<file path="src/rtl/regwb_pkg.sv">
// ---------------------------------------------------------------------------
// regwb_pkg
// Shared definitions for the register write-back controller: FSM state
// encoding, instruction classes, destination-mux selector codes and the
// opcode/funct values the decoder recognises, plus the classification
// function used by the controller's DECODE step.
// ---------------------------------------------------------------------------
package regwb_pkg;

  typedef enum logic [1:0] {
    ST_IDLE   = 2'd0,
    ST_DECODE = 2'd1,
    ST_WAIT   = 2'd2,
    ST_WRITE  = 2'd3
  } regwb_state_e;

  // Write-back behaviour of an instruction, derived from opcode/funct.
  typedef enum logic [2:0] {
    CLS_NONE   = 3'd0,
    CLS_MULDIV = 3'd1,
    CLS_RD     = 3'd2,
    CLS_RT     = 3'd3,
    CLS_JAL    = 3'd4
  } regwb_class_e;

  // Destination-mux selector codes. SEL_R16 is reserved and never produced
  // by decode.
  localparam logic [2:0] SEL_RT  = 3'b000;
  localparam logic [2:0] SEL_R16 = 3'b001;
  localparam logic [2:0] SEL_RD  = 3'b010;
  localparam logic [2:0] SEL_RA  = 3'b011;

  localparam logic [5:0] OP_SPECIAL = 6'h00;
  localparam logic [5:0] OP_JAL     = 6'h03;
  localparam logic [5:0] OP_ADDI    = 6'h08;
  localparam logic [5:0] OP_ADDIU   = 6'h09;
  localparam logic [5:0] OP_SLTI    = 6'h0A;
  localparam logic [5:0] OP_LUI     = 6'h0F;
  localparam logic [5:0] OP_LW      = 6'h23;

  localparam logic [5:0] FN_JR   = 6'h08;
  localparam logic [5:0] FN_MULT = 6'h18;
  localparam logic [5:0] FN_DIV  = 6'h1A;

  // Maps an instruction onto its write-back class. jr and unknown opcodes
  // fall into CLS_NONE (no write, immediate completion).
  function automatic regwb_class_e classify(input logic [5:0] opcode,
                                            input logic [5:0] funct);
    regwb_class_e cls;
    cls = CLS_NONE;
    case (opcode)
      OP_SPECIAL: begin
        if (funct == FN_JR) begin
          cls = CLS_NONE;
        end else if ((funct == FN_MULT) || (funct == FN_DIV)) begin
          cls = CLS_MULDIV;
        end else begin
          cls = CLS_RD;
        end
      end
      OP_ADDI, OP_ADDIU, OP_SLTI, OP_LUI, OP_LW: cls = CLS_RT;
      OP_JAL:  cls = CLS_JAL;
      default: cls = CLS_NONE;
    endcase
    return cls;
  endfunction

endpackage

</file>
<file path="src/rtl/regwb_ctrl_if.sv">
// ---------------------------------------------------------------------------
// regwb_ctrl_if
// Bundles the request, producer handshake and write-back outputs of the
// write-back controller.
//   master : main control / producer side (drives start, opcode, funct,
//            result_valid, abort; observes the outputs)
//   slave  : the controller (regwb_ctrl)
// ---------------------------------------------------------------------------
interface regwb_ctrl_if;

  logic       start;
  logic [5:0] opcode;
  logic [5:0] funct;
  logic       result_valid;
  logic       abort;
  logic [2:0] reg_dst_sel;
  logic       reg_write;
  logic       busy;
  logic       done;
  logic       timeout_err;

  modport master (
    output start, opcode, funct, result_valid, abort,
    input  reg_dst_sel, reg_write, busy, done, timeout_err
  );

  modport slave (
    input  start, opcode, funct, result_valid, abort,
    output reg_dst_sel, reg_write, busy, done, timeout_err
  );

endinterface

</file>
<file path="src/rtl/regwb_watchdog.sv">
// ---------------------------------------------------------------------------
// regwb_watchdog
// Counts consecutive enabled cycles and flags the LIMIT-th one. Used by
// regwb_ctrl only when REGWB_TIMEOUT_EN is defined.
// Ports:
//   clk, reset : clock, asynchronous active-high reset
//   clear      : forces the count back to zero
//   enable     : counts this cycle
//   expired    : high during the LIMIT-th consecutive enabled cycle
// ---------------------------------------------------------------------------
module regwb_watchdog #(
  parameter int unsigned LIMIT = 64
) (
  input  logic clk,
  input  logic reset,
  input  logic clear,
  input  logic enable,
  output logic expired
);

  localparam int unsigned   W    = $clog2(LIMIT + 1);
  localparam logic [W-1:0]  LAST = W'(LIMIT - 1);

  logic [W-1:0] count_q, count_d;

  // count_q holds the number of enabled cycles already completed, so it
  // reads LAST while the LIMIT-th cycle is in progress.
  assign expired = enable && (count_q == LAST);

  // Counter next value: clear wins, and it saturates once expired so it
  // can never wrap if the owner keeps it enabled.
  always_comb begin
    count_d = count_q;
    if (clear) begin
      count_d = '0;
    end else if (enable && !expired) begin
      count_d = count_q + W'(1);
    end
  end

  // Count register.
  always_ff @(posedge clk or posedge reset) begin
    if (reset) begin
      count_q <= '0;
    end else begin
      count_q <= count_d;
    end
  end

endmodule

</file>
<file path="src/rtl/regwb_ctrl.sv">
// ---------------------------------------------------------------------------
// regwb_ctrl
// Multicycle write-back controller for the register-file destination path.
// On start it latches opcode/funct, classifies them in DECODE, drives the
// destination-mux selector, waits for the producing unit where needed and
// issues exactly one reg_write pulse (or a bare done pulse for instructions
// that write no GPR).
// Ports:
//   clk, reset        : clock, asynchronous active-high reset
//   bus.start         : request, sampled only in IDLE with opcode/funct
//   bus.result_valid  : producer result ready, sampled only in WAIT
//   bus.abort         : cancel back to IDLE, highest priority
//   bus.reg_dst_sel   : destination-mux selector (registered)
//   bus.reg_write     : register-file write enable (registered)
//   bus.busy          : high in every state but IDLE (registered)
//   bus.done          : one-cycle completion pulse (registered)
//   bus.timeout_err   : one-cycle watchdog pulse (registered)
// Configuration:
//   REGWB_TIMEOUT_EN  : when defined, WAIT is abandoned after TIMEOUT_CYCLES
//                       cycles without result_valid; otherwise WAIT is
//                       unbounded and timeout_err stays 0.
// ---------------------------------------------------------------------------
module regwb_ctrl
  import regwb_pkg::*;
#(
  parameter int unsigned TIMEOUT_CYCLES = 64
) (
  input  logic          clk,
  input  logic          reset,
  regwb_ctrl_if.slave   bus
);

  regwb_state_e state_q, state_d;
  regwb_class_e cls;
  logic [5:0]   opcode_q, opcode_d;
  logic [5:0]   funct_q, funct_d;
  logic [2:0]   reg_dst_sel_q, reg_dst_sel_d;
  logic         reg_write_q, reg_write_d;
  logic         busy_q, busy_d;
  logic         done_q, done_d;
  logic         timeout_err_q, timeout_err_d;
  logic         done_fire;
  logic         timeout_fire;
  logic         wd_expired;

`ifdef REGWB_TIMEOUT_EN
  // The watchdog is held cleared outside WAIT, so every entry into WAIT
  // starts a fresh count.
  regwb_watchdog #(
    .LIMIT (TIMEOUT_CYCLES)
  ) u_watchdog (
    .clk     (clk),
    .reset   (reset),
    .clear   (state_q != ST_WAIT),
    .enable  (state_q == ST_WAIT),
    .expired (wd_expired)
  );
`else
  logic unused_timeout_cfg;
  assign unused_timeout_cfg = ^TIMEOUT_CYCLES;
  assign wd_expired         = 1'b0;
`endif

  // Next-state and next-output logic. Outputs are derived from the state
  // being entered so that, once registered, reg_write/done/busy line up
  // with the state they describe. Within WAIT the priority is abort, then
  // result_valid, then watchdog expiry.
  always_comb begin
    state_d       = state_q;
    opcode_d      = opcode_q;
    funct_d       = funct_q;
    reg_dst_sel_d = reg_dst_sel_q;
    done_fire     = 1'b0;
    timeout_fire  = 1'b0;
    cls           = classify(opcode_q, funct_q);

    case (state_q)
      ST_IDLE: begin
        if (bus.start) begin
          opcode_d = bus.opcode;
          funct_d  = bus.funct;
          state_d  = ST_DECODE;
        end
      end
      ST_DECODE: begin
        if (bus.abort) begin
          state_d = ST_IDLE;
        end else begin
          case (cls)
            CLS_MULDIV: state_d = ST_WAIT;
            CLS_RD: begin
              reg_dst_sel_d = SEL_RD;
              state_d       = ST_WAIT;
            end
            CLS_RT: begin
              reg_dst_sel_d = SEL_RT;
              state_d       = ST_WAIT;
            end
            CLS_JAL: begin
              reg_dst_sel_d = SEL_RA;
              state_d       = ST_WRITE;
            end
            default: begin
              done_fire = 1'b1;
              state_d   = ST_IDLE;
            end
          endcase
        end
      end
      ST_WAIT: begin
        if (bus.abort) begin
          state_d = ST_IDLE;
        end else if (bus.result_valid) begin
          if (cls == CLS_MULDIV) begin
            done_fire = 1'b1;
            state_d   = ST_IDLE;
          end else begin
            state_d = ST_WRITE;
          end
        end else if (wd_expired) begin
          timeout_fire = 1'b1;
          state_d      = ST_IDLE;
        end
      end
      ST_WRITE: begin
        state_d = ST_IDLE;
      end
      default: begin
        state_d = ST_IDLE;
      end
    endcase

    reg_write_d   = (state_d == ST_WRITE);
    done_d        = done_fire || (state_d == ST_WRITE);
    busy_d        = (state_d != ST_IDLE);
    timeout_err_d = timeout_fire;
  end

  // State and output registers. Reset may arrive mid-operation; it drops
  // every output immediately and returns to IDLE, so no write can follow.
  always_ff @(posedge clk or posedge reset) begin
    if (reset) begin
      state_q       <= ST_IDLE;
      opcode_q      <= '0;
      funct_q       <= '0;
      reg_dst_sel_q <= SEL_RT;
      reg_write_q   <= 1'b0;
      busy_q        <= 1'b0;
      done_q        <= 1'b0;
      timeout_err_q <= 1'b0;
    end else begin
      state_q       <= state_d;
      opcode_q      <= opcode_d;
      funct_q       <= funct_d;
      reg_dst_sel_q <= reg_dst_sel_d;
      reg_write_q   <= reg_write_d;
      busy_q        <= busy_d;
      done_q        <= done_d;
      timeout_err_q <= timeout_err_d;
    end
  end

  assign bus.reg_dst_sel = reg_dst_sel_q;
  assign bus.reg_write   = reg_write_q;
  assign bus.busy        = busy_q;
  assign bus.done        = done_q;
  assign bus.timeout_err = timeout_err_q;

endmodule
</file>
<file path="src/flat_wrapper.sv">
// flat-port wrapper written by rule: the top's interface ports become plain ports
module regwb_ctrl_flat import regwb_pkg::*;
#(
  parameter int unsigned TIMEOUT_CYCLES = 64
)
  (clk, reset, bus_start, bus_opcode, bus_funct, bus_result_valid, bus_abort, bus_reg_dst_sel, bus_reg_write, bus_busy, bus_done, bus_timeout_err);
  regwb_ctrl_if bus_i ();
  input  logic clk;
  input  logic reset;
  input wire logic [$bits(bus_i.start)-1:0] bus_start;
  input wire logic [$bits(bus_i.opcode)-1:0] bus_opcode;
  input wire logic [$bits(bus_i.funct)-1:0] bus_funct;
  input wire logic [$bits(bus_i.result_valid)-1:0] bus_result_valid;
  input wire logic [$bits(bus_i.abort)-1:0] bus_abort;
  output wire logic [$bits(bus_i.reg_dst_sel)-1:0] bus_reg_dst_sel;
  output wire logic [$bits(bus_i.reg_write)-1:0] bus_reg_write;
  output wire logic [$bits(bus_i.busy)-1:0] bus_busy;
  output wire logic [$bits(bus_i.done)-1:0] bus_done;
  output wire logic [$bits(bus_i.timeout_err)-1:0] bus_timeout_err;
  assign bus_i.start = bus_start;
  assign bus_i.opcode = bus_opcode;
  assign bus_i.funct = bus_funct;
  assign bus_i.result_valid = bus_result_valid;
  assign bus_i.abort = bus_abort;
  assign bus_reg_dst_sel = bus_i.reg_dst_sel;
  assign bus_reg_write = bus_i.reg_write;
  assign bus_busy = bus_i.busy;
  assign bus_done = bus_i.done;
  assign bus_timeout_err = bus_i.timeout_err;
  regwb_ctrl #(.TIMEOUT_CYCLES(TIMEOUT_CYCLES)) u_core (.clk(clk), .reset(reset), .bus(bus_i));
endmodule
</file>
<file path="config.mk">
export PLATFORM = asap7
export DESIGN_NAME = regwb_ctrl_flat
export DESIGN_NICKNAME = d
export VERILOG_FILES = /design/src/rtl/regwb_pkg.sv /design/src/rtl/regwb_ctrl_if.sv /design/src/rtl/regwb_watchdog.sv /design/src/rtl/regwb_ctrl.sv /design/src/flat_wrapper.sv
export SDC_FILE = /design/constraint.sdc
export NUM_CORES = 1
export LEC_CHECK = 0
export CORE_MARGIN = 1
export CORE_UTILIZATION = 55
export CORNER = WC
export DETAILED_ROUTE_END_ITERATION = 10
export DONT_BUFFER_PORTS = 1
export MAX_ROUTING_LAYER = M5
export PLACE_DENSITY = 0.75
export SYNTH_ARGS = -nofsm -noshare
export SYNTH_HDL_FRONTEND = slang
export SYNTH_SLANG_ARGS = --single-unit
</file>
<file path="constraint.sdc">
# times in ps, capacitances in fF
create_clock -name clk -period 510 [get_ports clk]
set_input_delay 51 -clock clk [delete_from_list [all_inputs] [get_ports clk]]
set_output_delay 51 -clock clk [all_outputs]
set_load 0.5 [all_outputs]
</file>
==> flow_metrics.tcl <==
set metrics [dict create \
    endpoint_kind "flip-flop" \
    synthDistinctLibCells 28 \
    post-cts-setup-buffer-count 0 \
    status "finished, final reports clean" \
    hold_viol_final 0 \
    start_kind "flip-flop" \
    wl_m3_um 114 \
    die-area_um2 52.01 \
    cp.required_ps 552 \
    dr.pass1.iters 3 \
    dr_total_vias 948 \
    row_count 19 \
    start_util 0.5619 \
    routed_via_density 5.544 \
    synth_common_cells "DFFASRHQNx1, INVx1, OA21x2" \
    yosys.area.top_type_share 0.4820 \
    routabilityCongestion 0.5354 \
    m4WireLength_um 20 \
    clkTransAtPathRegs_ps 53 \
    drtIter0Drc 15 \
    synth_area_leaders "DFFASRHQNx1, OA21x2, NAND2x1" \
    pin_count 24 \
    grt_pass1_wl_um 389 \
    cts-resized-gates 0 \
    setup_violations 0 \
    grt_max_degree 20 \
    ys_warn_count 1 \
    drv_slew 0 \
    rsz0062_at_grt "false" \
    tightest_slew_ps 238.5 \
    crit_type "reg -> reg" \
    clock_sinks 19 \
    ir_worst_vdd_mv 3.252 \
    cts_tree "done" \
    synth_cells 106 \
    ant_nets 0 \
    num-fill-cells 153 \
    seq_area_um2 7.203 \
    drc 0 \
    final_nets 151 \
    htreeDepth 1 \
    m2Wirelength_um 80 \
    hp-class "in -> reg" \
    slew-limit-headroom 0.2546 \
    avgRoutedWirePerCell_um 1.345 \
    design.core.area_um2 26.59 \
    die_y_um 7.212 \
    power_density_nw_per_um2 5297 \
    finalPower_uw 92.84 \
    arrival_ps 408 \
    drv_cap 0 \
    ys_ff_latch 19 \
    clkLatencyLatePin_ps 68 \
    fin_crit_sh 0.7172 \
    cts_buffer_depth 2 \
    clock_skew_ps 6.873 \
    async_reset_ff_frac 1.000 \
    synthToLayoutAreaGrowth_pct 17.27 \
    dp_hpwl_um 182.2 \
    final_layout_size_suffix_gt1_frac 0.3158 \
    grt_pass1_vias 973 \
    n_antenna_cell 0 \
    synthFlopType "DFFASRHQNx1" \
    tns_ps 0 \
    netlist_area_um2 14.94 \
    grt.total_usage 0.07687 \
    cts_root_buf "BUFx2" \
    drt-total-wl_um 230 \
    max_freq_mhz 2734 \
    multi_input_area_um2 6.459 \
    die_x_um 7.212 \
    yosys.area.top_type "DFFASRHQNx1" \
    gr-total-overflow 0 \
    leakage_uw 0.1569 \
    placement.io_buffers 0 \
    cp_max_fo 17 \
    cts_made_buffers 3 \
    ys_seq_area_frac 0.4820 \
    avgSynthCellArea_um2 0.1410 \
    period_minus_slack_ps 365.8 \
]
==> area by class of cell <==
| cell class | count | share of cell area |
|---|---|---|
| multi-input cells | 62 | 0.3686 |
| inverters | 19 | 0.04742 |
| clock buffers | 4 | 0.02413 |
| repair buffers | 8 | 0.03328 |
| flip-flops and latches | 19 | 0.4110 |
| well taps | 38 | 0.06323 |
| tie cells | 21 | 0.05241 |
==> report_power, final <==
part           switching, uW  internal [uW]
sequential              6.33           39.3
combinational           12.2           12.8
clock                   10.8           11.2
total                   29.4           63.3
==> placed cells by master (no fill, tap or decap), types with 2 or more instances in the layout <==
| cell type | n |
|---|---|
| TIEHIx1 | 19 |
| OA21x2 | 15 |
| TIELOx1 | 2 |
| BUFx2 | 11 |
| INVx1 | 19 |
| AND4x1 | 2 |
| OR3x1 | 3 |
| OR4x1 | 2 |
| OR2x2 | 7 |
| AND3x1 | 3 |
| AO21x1 | 2 |
| AND2x2 | 2 |
| OAI21x1 | 3 |
| DFFASRHQNx1 | 19 |
| NAND2x1 | 11 |
==> layer usage <==
metal | up-vias | global-route usage | part of all wire
M7 | - | - | 0
M6 | 0 | - | 0
M5 | 0 | 0.02515 | 0.061
M4 | 16 | 0.02705 | 0.087
M3 | 49 | 0.1275 | 0.50
M2 | 509 | 0.1083 | 0.35
M1 | 374 | - | -
==> through the flow <==
stage                     setup slack (ps)  cells  instance area, um2    util  hold WS [ps]
after floorplan                      185.6    125               15.78       -         65.85
after global placement               163.1    160               16.59  0.6239         66.00
after detailed placement             156.5    160               16.59  0.6239         66.18
after CTS                            146.2    171               17.53  0.6590         4.456
after global routing                 134.0    171               17.53  0.6590         2.428
final                                144.2    171               17.53  0.6590         3.932
==> sequential cells by signal, summed over array words and instances (netlist names) <==
| signal | cells |
|---|---|
| u_core.bus.reg_write | 1 |
| u_core.state_q | 2 |
| u_core.opcode_q | 6 |
| u_core.bus.done | 1 |
| u_core.bus.reg_dst_sel | 2 |
| u_core.bus.busy | 1 |
| u_core.funct_q | 6 |
==> worst paths after layout <==
kind                                      startpoint                         to  slack, ps  cells after the start
setup / recovery                   u_core.state_q[0]         u_core.opcode_q[2]        144                      5
hold / removal                          bus_funct[1]          u_core.funct_q[1]          4                      2
setup reg to reg                   u_core.state_q[0]         u_core.opcode_q[2]        144                      5
hold reg to reg            u_core.bus.reg_dst_sel[1]  u_core.bus.reg_dst_sel[1]         86                      1
max in group asynchronous                      reset         u_core.opcode_q[0]        451                      1
min in group asynchronous                      reset            u_core.bus.done          8                      1
==> critical path, cell delays in order (launching register included) <==
cell and delay, ps:
DFFASRHQNx1 107, INVx1 32, OR3x1 42, BUFx2 74, OR2x2 50, OA21x2 31
==> cells by family after synthesis <==
| kind of cell | Yosys count | synth area share |
|---|---|---|
| compound gates | 25 | 0.1893 |
| buf+inv | 23 | 0.08000 |
| flops | 19 | 0.4820 |
| other cells | 2 | 0.005854 |
| simple gates | 37 | 0.2429 |
==> repair_timing <==
item                                    in CTS  in global routing
hold endpoints to repair                     7                  0
hold buffers                                 7                  0
endpoints found under the setup margin       0                  0
(Power assumes the default switching activity.)
